--- config.mk ---
export PLATFORM = ihp-sg13g2
export DESIGN_NAME = burst_error_channel
export DESIGN_NICKNAME = d
export VERILOG_FILES = /design/src/rtl/burst_channel_pkg.sv /design/src/rtl/xorshift32_rng.sv /design/src/rtl/burst_error_channel.sv
export SDC_FILE = /design/constraint.sdc
export NUM_CORES = 1
export LEC_CHECK = 0
export CORE_AREA = 20 20 206 209
export CTS_BUF_LIST = sg13g2_buf_8
export DETAILED_ROUTE_END_ITERATION = 16
export DIE_AREA = 0 0 226 229
export DONT_BUFFER_PORTS = 1
export HOLD_SLACK_MARGIN = 0.15
export PLACE_DENSITY = 0.77
export SYNTH_ARGS = -nofsm -noshare
export SYNTH_HDL_FRONTEND = slang
export SYNTH_SLANG_ARGS = --single-unit
--- constraint.sdc ---
create_clock -name clk -period 2 [get_ports clk]
set_clock_uncertainty 0.1 [all_clocks]
set_input_delay 0.4 -clock clk [delete_from_list [all_inputs] [get_ports clk]]
set_output_delay 0.4 -clock clk [all_outputs]
set_load 0.005 [all_outputs]
--- src/rtl/burst_channel_pkg.sv ---
// burst_channel_pkg
// Shared definitions for the burst error channel: the two-state burst FSM
// encoding, the xorshift32 shift amounts and a helper that computes the next
// generator value. No ports; imported by xorshift32_rng and
// burst_error_channel.
package burst_channel_pkg;

  // NORMAL waits for a first error; PROP models DFE error propagation.
  typedef enum logic {
    NORMAL = 1'b0,
    PROP   = 1'b1
  } burst_state_e;

  localparam int unsigned XS_SHIFT_A = 13;
  localparam int unsigned XS_SHIFT_B = 17;
  localparam int unsigned XS_SHIFT_C = 5;

  // One xorshift32 step. A non-zero input never produces zero.
  function automatic logic [31:0] xorshift32_next(input logic [31:0] x);
    logic [31:0] y;
    y = x;
    y = y ^ (y << XS_SHIFT_A);
    y = y ^ (y >> XS_SHIFT_B);
    y = y ^ (y << XS_SHIFT_C);
    return y;
  endfunction

endpackage

--- src/rtl/xorshift32_rng.sv ---
// xorshift32_rng
// Holds the xorshift32 generator state used for every error decision.
// Ports:
//   clk     - clock, all logic on posedge
//   rst     - synchronous active-high reset, reloads SEED
//   advance - step the generator once on this edge
//   rnd     - current generator value (the value before this edge's step)
// Parameter SEED must be non-zero, otherwise the generator sticks at zero.
module xorshift32_rng
  import burst_channel_pkg::*;
#(
  parameter logic [31:0] SEED = 32'h0000_0001
) (
  input  logic        clk,
  input  logic        rst,
  input  logic        advance,
  output logic [31:0] rnd
);

  logic [31:0] rnd_q;
  logic [31:0] rnd_d;

  // The generator only moves when a valid bit is consumed, so the decision
  // sequence depends solely on how many valid bits have been seen.
  always_comb begin
    rnd_d = rnd_q;
    if (advance) begin
      rnd_d = xorshift32_next(rnd_q);
    end
  end

  // State register; reset reloads the seed so flip positions replay exactly.
  always_ff @(posedge clk) begin
    if (rst) begin
      rnd_q <= SEED;
    end else begin
      rnd_q <= rnd_d;
    end
  end

  assign rnd = rnd_q;

endmodule

--- src/rtl/burst_error_channel.sv ---
// burst_error_channel
// Bit-serial channel model: flips bits of a valid-qualified serial stream
// using a two-state burst model (random first error, then propagation) and
// counts flipped bits and started bursts.
// Ports:
//   clk, rst        - clock and synchronous active-high reset
//   data_in         - serial bit from the pattern generator
//   data_in_valid   - data_in qualifier; idle cycles change no state
//   inject_en       - low passes bits unmodified and forces NORMAL
//   p_err           - threshold for starting a burst (hit = rnd < p_err)
//   p_prop          - threshold for continuing a burst (hit = rnd < p_prop)
//   data_out        - registered data_in XOR flip, held while not valid
//   data_out_valid  - registered data_in_valid
//   error_flag      - high with data_out_valid when that bit was flipped
//   total_injected  - count of flipped bits, wraps
//   total_bursts    - count of bursts started, wraps
module burst_error_channel
  import burst_channel_pkg::*;
#(
  parameter logic [31:0] SEED      = 32'h0000_0001,
  parameter int          MAX_BURST = 16,
  parameter int          CNT_W     = 64
) (
  input  logic             clk,
  input  logic             rst,
  input  logic             data_in,
  input  logic             data_in_valid,
  input  logic             inject_en,
  input  logic [31:0]      p_err,
  input  logic [31:0]      p_prop,
  output logic             data_out,
  output logic             data_out_valid,
  output logic             error_flag,
  output logic [CNT_W-1:0] total_injected,
  output logic [CNT_W-1:0] total_bursts
);

  localparam logic [7:0] MAX_BURST_L = 8'(MAX_BURST);

  logic [31:0]      rnd;
  burst_state_e     state_q, state_d;
  logic [7:0]       burst_len_q, burst_len_d;
  logic             data_out_q, data_out_d;
  logic             valid_q, valid_d;
  logic             error_q, error_d;
  logic [CNT_W-1:0] injected_q, injected_d;
  logic [CNT_W-1:0] bursts_q, bursts_d;
  logic             flip;

  xorshift32_rng #(
    .SEED (SEED)
  ) u_rng (
    .clk     (clk),
    .rst     (rst),
    .advance (data_in_valid),
    .rnd     (rnd)
  );

  // Burst FSM, flip decision and output/counter next values. Every decision
  // uses the generator value from before this edge's step. Idle cycles keep
  // all state; data_out holds and error_flag drops.
  always_comb begin
    state_d     = state_q;
    burst_len_d = burst_len_q;
    flip        = 1'b0;
    bursts_d    = bursts_q;

    if (data_in_valid) begin
      if (!inject_en) begin
        state_d     = NORMAL;
        burst_len_d = 8'd0;
      end else begin
        unique case (state_q)
          NORMAL: begin
            if (rnd < p_err) begin
              flip        = 1'b1;
              state_d     = PROP;
              burst_len_d = 8'd1;
              bursts_d    = bursts_q + CNT_W'(1);
            end
          end
          PROP: begin
            // A bit that ends a burst is never tested against p_err.
            if ((burst_len_q < MAX_BURST_L) && (rnd < p_prop)) begin
              flip        = 1'b1;
              burst_len_d = burst_len_q + 8'd1;
            end else begin
              state_d     = NORMAL;
              burst_len_d = 8'd0;
            end
          end
          default: begin
            state_d     = NORMAL;
            burst_len_d = 8'd0;
          end
        endcase
      end
    end

    valid_d    = data_in_valid;
    error_d    = data_in_valid & flip;
    data_out_d = data_in_valid ? (data_in ^ flip) : data_out_q;
    injected_d = flip ? (injected_q + CNT_W'(1)) : injected_q;
  end

  // Registers; reset aborts any burst in progress and clears statistics.
  always_ff @(posedge clk) begin
    if (rst) begin
      state_q     <= NORMAL;
      burst_len_q <= 8'd0;
      data_out_q  <= 1'b0;
      valid_q     <= 1'b0;
      error_q     <= 1'b0;
      injected_q  <= '0;
      bursts_q    <= '0;
    end else begin
      state_q     <= state_d;
      burst_len_q <= burst_len_d;
      data_out_q  <= data_out_d;
      valid_q     <= valid_d;
      error_q     <= error_d;
      injected_q  <= injected_d;
      bursts_q    <= bursts_d;
    end
  end

  assign data_out       = data_out_q;
  assign data_out_valid = valid_q;
  assign error_flag     = error_q;
  assign total_injected = injected_q;
  assign total_bursts   = bursts_q;

endmodule

==> flow_metrics.tcl, run 1 <==
set metrics [dict create \
    cts_tree "built" \
    routed-wl-metal4_um 1600 \
    synth_top_area_cell "dfrbpq_1" \
    highest_layer "Metal5" \
    route.detailed.drc 0 \
    avgSynthCellArea_um2 14.8 \
    maxCapViolCount 0 \
    power.leakage_nw 765 \
    cellPowerDensity_nw_per_um2 429 \
    grt_pass1_wl_um 65400 \
    layout_setup_ws_ps -25.1 \
    row_count 49 \
    antenna_found_initial 0 \
    grt_pass1_vias 9593 \
    slew_headroom_pct 85.2 \
    fillers 1613 \
    yosysSeqAreaShare_pct 41.2 \
    power_frac_seq_pct 49.1 \
    cp-startpoint "u_rng.rnd[14]$_SDFFE_PP0P_" \
    fmax_ghz 0.494 \
    comb_power_share_pct 23.6 \
    die_w_um 226 \
    io_pins 200 \
    hold_path.class "input pin to register" \
    dieArea_um2 51800 \
    metal3WireLength_um 18800 \
    vias 9897 \
    hold_depth 1 \
    first_iter_violations 489 \
    cts.clk_slew.worst_paths_ps 30 \
    p_sw_w 0.00255 \
    r2r-start "u_rng.rnd[14]$_SDFFE_PP0P_" \
    fin_cells 1684 \
    peakVddDrop_mv 10.9 \
    crit_type "register to register" \
    drive_gt1_share_pct 11.0 \
    violations "max-fanout violations, negative setup slack" \
    pwr-share-clk_pct 27.3 \
    startpoint_type "register" \
    worst_slew_pin_slew_ps 372 \
    io_buffers 0 \
    setup_violations 6 \
    start_util_pct 58.5 \
    intPower_w 0.00789 \
    wire_per_inst_um 25.9 \
    dp_cells 1606 \
    drv_fanout 1 \
    syn_inst 1355 \
    dpl.hpwl_um 32800 \
    hp-start "rst" \
    worst-r2r-cell-count 12 \
    clockRootBuffer "buf_8" \
    ys_ff_latch 169 \
    synth_area_leaders "dfrbpq_1, xnor2_1, mux2_1" \
    fin_nets 1746 \
    wirelength_metal2_um 23200 \
    gp_congestion 0.567 \
    clkLatencyLatePin_ps 310 \
    antenna_left 0 \
    final_common_cell "tiehi" \
    clock_sinks 169 \
    numCtsBuffers 49 \
    die_h_um 229 \
    cp_max_fo 8 \
    layout_common_cells "tiehi, nor2_1, dfrbpq_1" \
    period_share_pct 101 \
    syn2layout_area_growth_pct 20.8 \
    antennaDiodeCount 0 \
    clock_path_buffers 3 \
    cts_htree_levels 5 \
    fin_crit_ps 2030 \
    n_tap_cell 0 \
    synth_area_um2 20100 \
    grt_max_degree 237 \
    arrival_ps 2110 \
    synth_ff_type "dfrbpq_1" \
    grt_overflow 0 \
    post_drt_via_cell_ratio 5.88 \
    required_ps 2090 \
    timing_hold_violations_final 0 \
    synth_warnings 1 \
    wirelength_um 43600 \
    dr.pass1.iters 4 \
    fin_total_pwr_w 0.0104 \
    drv_slew 0 \
    rsz0062_at_grt "true" \
    netlist.area_leader.share_pct 41.2 \
    end_kind "register" \
    power.share.switching_pct 24.4 \
    status "finished with violations" \
    grt_usage_pct 10.8 \
    synthDistinctLibCells 30 \
    coreArea_um2 34400 \
]
[layout make-up]
class,instances,area (um^2),area share [%]
clock inverters,9,49.0,0.202
multi-input cells,1010,11100,45.6
clock buffers,49,1160,4.75
repair buffers,206,2100,8.64
flip-flops and latches,169,8290,34.1
tie cells,169,1230,5.05
inverters,72,396,1.63
[power groups by stage]
stage / Sequential (W) / Clock [W] / Combinational (W)
after floorplan: 0.00502 / 0 / 0.00186
after global placement: 0.00515 / 0 / 0.00223
after detailed placement: 0.00516 / 0 / 0.00229
after CTS: 0.00512 / 0.00287 / 0.00232
after global routing: 0.00514 / 0.00303 / 0.00270
final: 0.00512 / 0.00285 / 0.00246
[per-layer routing]
metal,GRT usage [%],vias up
Metal3,16.7,220
Metal2,27.1,4500
Metal1,-,5175
Metal4,0.560,2
Metal5,0,-
[logic make-up (layout without fill, tap and decap cells)]
group                     after synthesis  count (layout)  synth area share, %
and+or+nand+nor                       607             607                 27.5
muxes                                  71              71                 6.40
other                                   1             169               0.0361
xor gates and xnor gates              131             131                 9.45
DFF                                   169             169                 41.2
AOI/OAI and AO/OA                     201             201                 9.71
buffers and inverters                 175             336                 5.76
[final timing paths]
path                                endpoint  slack (ps)
max          total_injected[46]$_SDFFE_PP0P_         -30
min                    error_flag$_SDFF_PP0_         120
max reg2reg  total_injected[46]$_SDFFE_PP0P_         -30
min reg2reg      burst_len_q[4]$_SDFFE_PP0P_         190
[cell usage after synthesis, types with 2 or more instances]
master,number
a221oi_1,21
buf_1,95
and3_1,8
buf_2,7
mux2_1,71
a22oi_1,3
nor2b_1,92
nand4_1,30
a21oi_1,108
or2_1,4
and4_1,19
nor4_1,18
and2_1,22
inv_1,72
nand3b_1,9
or3_1,30
or4_1,13
xnor2_1,104
nand2b_1,49
nor3_1,19
nand2_1,76
nand3_1,51
xor2_1,27
dfrbpq_1,169
o21ai_1,66
nor2_1,165
a21o_1,3
nor4_2,2
[registers in the layout, indices dropped and copies added, names as in the netlist]
| register | cells |
|---|---|
| state_q | 1 |
| data_out_valid | 1 |
| total_bursts | 64 |
| burst_len_q | 5 |
| error_flag | 1 |
| data_out | 1 |
| total_injected | 64 |
| u_rng.rnd | 32 |
[repair_timing]
| action | in CTS | in global routing |
|---|---|---|
| endpoints found under the setup margin | 61 | 124 |
| resized for setup | 14 | 98 |
| endpoints found under the hold margin | 3 | 0 |
| setup buffers | 4 | 14 |
| pin swaps | 10 | 38 |
| hold buffers | 3 | 0 |
[critical path: stages, from the launching register on]
cell and delay, ps:
dfrbpq_2 190, buf_2 90, nor2b_1 80, a221oi_1 160
nand4_1 160, a221oi_1 170, or4_1 170, a21oi_2 100
buf_2 100, or4_1 220, buf_8 100, a21oi_1 80
mux2_1 180
[stage by stage]
stage,worst slack [ps],utilization (%),cell area (um^2),setup TNS [ps],hold slack [ps]
6_report,-25.1,70.6,24300,-87.5,119
5_1_grt,-177,70.6,24300,-9350,169
4_1_cts,2.07,68.4,23500,0,172
3_5_place_dp,-255,64.5,22200,-18470,177
3_3_place_gp,-225,64.5,22200,-13990,176
2_1_floorplan,0.599,-,21300,0,159
Power figures use the tool's default switching activity.
==> run 2: changes to the inputs <==
--- a/config.mk
+++ b/config.mk
@@ -12,6 +12,7 @@
 export DONT_BUFFER_PORTS = 1
 export HOLD_SLACK_MARGIN = 0.15
 export PLACE_DENSITY = 0.77
+export RECOVER_POWER = 100
 export SYNTH_ARGS = -nofsm -noshare
 export SYNTH_HDL_FRONTEND = slang
 export SYNTH_SLANG_ARGS = --single-unit
==> run 2 against run 1 <==
  * Global-route usage unchanged
  * First-iteration DRC count is 0.20% lower
  * Wire length is essentially flat
  * The flow still finishes with violations (max-fanout violations, negative setup slack)
==> flow_metrics.tcl, run 2 (synthesis results as in run 1) <==
set metrics [dict create \
    status "finished with violations" \
    violations "max-fanout violations, negative setup slack" \
    clkLatencyLatePin_ps 310 \
    fin_total_pwr_w 0.0104 \
    die_h_um 229 \
    slew_headroom_pct 85.2 \
    dpl.hpwl_um 32800 \
    power.leakage_nw 765 \
    io_buffers 0 \
    clock_sinks 169 \
    hold_path.class "input pin to register" \
    cp_max_fo 8 \
    hold_depth 1 \
    timing_hold_violations_final 0 \
    routed-wl-metal4_um 1570 \
    fillers 1616 \
    dr.pass1.iters 4 \
    clock_path_buffers 3 \
    layout_setup_ws_ps -26.8 \
    end_kind "register" \
    grt_overflow 0 \
    period_share_pct 101 \
    drv_fanout 1 \
    pwr-share-clk_pct 27.4 \
    power.share.switching_pct 24.4 \
    route.detailed.drc 0 \
    worst_slew_pin_slew_ps 372 \
    whs_endpoint "error_flag$_SDFF_PP0_" \
    arrival_ps 2120 \
    final_common_cell "tiehi" \
    layout_common_cells "tiehi, dfrbpq_1, nor2_1" \
    grt_max_degree 237 \
    r2r-start "u_rng.rnd[14]$_SDFFE_PP0P_" \
    antenna_left 0 \
    wirelength_metal2_um 23200 \
    p_sw_w 0.00254 \
    maxCapViolCount 0 \
    coreArea_um2 34400 \
    wire_per_inst_um 25.9 \
    comb_power_share_pct 23.5 \
    intPower_w 0.00788 \
    peakVddDrop_mv 10.9 \
    dieArea_um2 51800 \
    gp_congestion 0.567 \
    post_drt_via_cell_ratio 5.88 \
    place_ws_ps -255 \
    clockRootBuffer "buf_8" \
    row_count 49 \
    numCtsBuffers 49 \
    required_ps 2090 \
    antenna_found_initial 0 \
    vias 9901 \
    drive_gt1_share_pct 10.9 \
    power_frac_seq_pct 49.2 \
    grt_pass1_wl_um 65400 \
    fin_crit_ps 2030 \
    fin_nets 1746 \
    worst-r2r-cell-count 12 \
    r2r-end "total_injected[46]$_SDFFE_PP0P_" \
    rrSetupSlack_ps -30 \
    grt_usage_pct 10.8 \
    start_util_pct 58.5 \
    syn2layout_area_growth_pct 20.7 \
    fmax_ghz 0.493 \
    cts_tree "built" \
    drv_slew 0 \
    n_tap_cell 0 \
    cellPowerDensity_nw_per_um2 429 \
    io_pins 200 \
    startpoint_type "register" \
    cts.clk_slew.worst_paths_ps 30 \
    grt_pass1_vias 9593 \
    wirelength_um 43600 \
    cts_htree_levels 5 \
    antennaDiodeCount 0 \
    crit_type "register to register" \
    metal3WireLength_um 18800 \
    die_w_um 226 \
    hp-start "rst" \
    first_iter_violations 488 \
    rsz0062_at_grt "true" \
    setup_violations 28 \
]
## run 2: worst max-delay path by stage
stage                                       from                         endpoint  slack (ps)
detailed placement                    p_prop[14]  total_injected[42]$_SDFFE_PP0P_        -260
global route          u_rng.rnd[14]$_SDFFE_PP0P_  total_injected[41]$_SDFFE_PP0P_        -180
finish                u_rng.rnd[14]$_SDFFE_PP0P_  total_injected[46]$_SDFFE_PP0P_         -30
CTS                   u_rng.rnd[14]$_SDFFE_PP0P_  total_injected[17]$_SDFFE_PP0P_           2
global placement                      p_prop[15]  total_injected[16]$_SDFFE_PP0P_        -230
floorplan           total_bursts[8]$_SDFFE_PP0P_    total_bursts[62]$_SDFFE_PP0P_         0.6
## run 2: timing repair
action | in CTS | in global routing
setup endpoints to repair | 61 | 124
gates resized for setup | 14 | 98
setup buffers | 4 | 14
hold buffers | 3 | 0
pin swaps | 10 | 38
hold endpoints to repair | 3 | 0
## run 2: power by group through the flow
stage          sequential, W  clock, W  combinational [W]
2_1_floorplan        0.00502         0            0.00186
3_3_place_gp         0.00515         0            0.00223
4_1_cts              0.00512   0.00287            0.00232
5_1_grt              0.00514   0.00303            0.00268
3_5_place_dp         0.00516         0            0.00229
6_report             0.00512   0.00285            0.00245
## run 2: cell type report
type                       count  area [um^2]  area share (%)
clock buffer                  49         1160            4.76
clock inverter                 9         49.0           0.202
inverter                      72          396            1.63
multi-input combinational   1010        11100            45.6
sequential                   169         8290            34.1
tie                          169         1230            5.05
timing repair buffer         206         2080            8.58
## run 2: through the flow
stage          util [%]  instances  hold WS, ps  instance area [um^2]  setup TNS (ps)
6_report           70.6       1684          119                 24300            -298
3_3_place_gp       64.5       1606          176                 22200          -13990
3_5_place_dp       64.5       1606          177                 22200          -18470
4_1_cts            68.4       1671          172                 23500               0
5_1_grt            70.6       1684          169                 24300          -12500
2_1_floorplan         -       1523          159                 21300               0
## run 2: critical path, stage by stage, from the launching register on
cell and delay, ps:
dfrbpq_2 190, buf_2 90, nor2b_1 80, a221oi_1 160
nand4_1 160, a221oi_1 170, or4_1 170, a21oi_2 100
buf_2 100, or4_1 220, buf_8 100, a21oi_1 80
mux2_1 180
## run 2: metal layers
metal | GRT usage (%) | part of all wire, % | vias up
Metal1 | - | - | 5176
Metal2 | 27.1 | 53 | 4500
Metal3 | 16.7 | 43 | 223
Metal4 | 0.560 | 3.6 | 2
Metal5 | 0 | 0.0046 | -
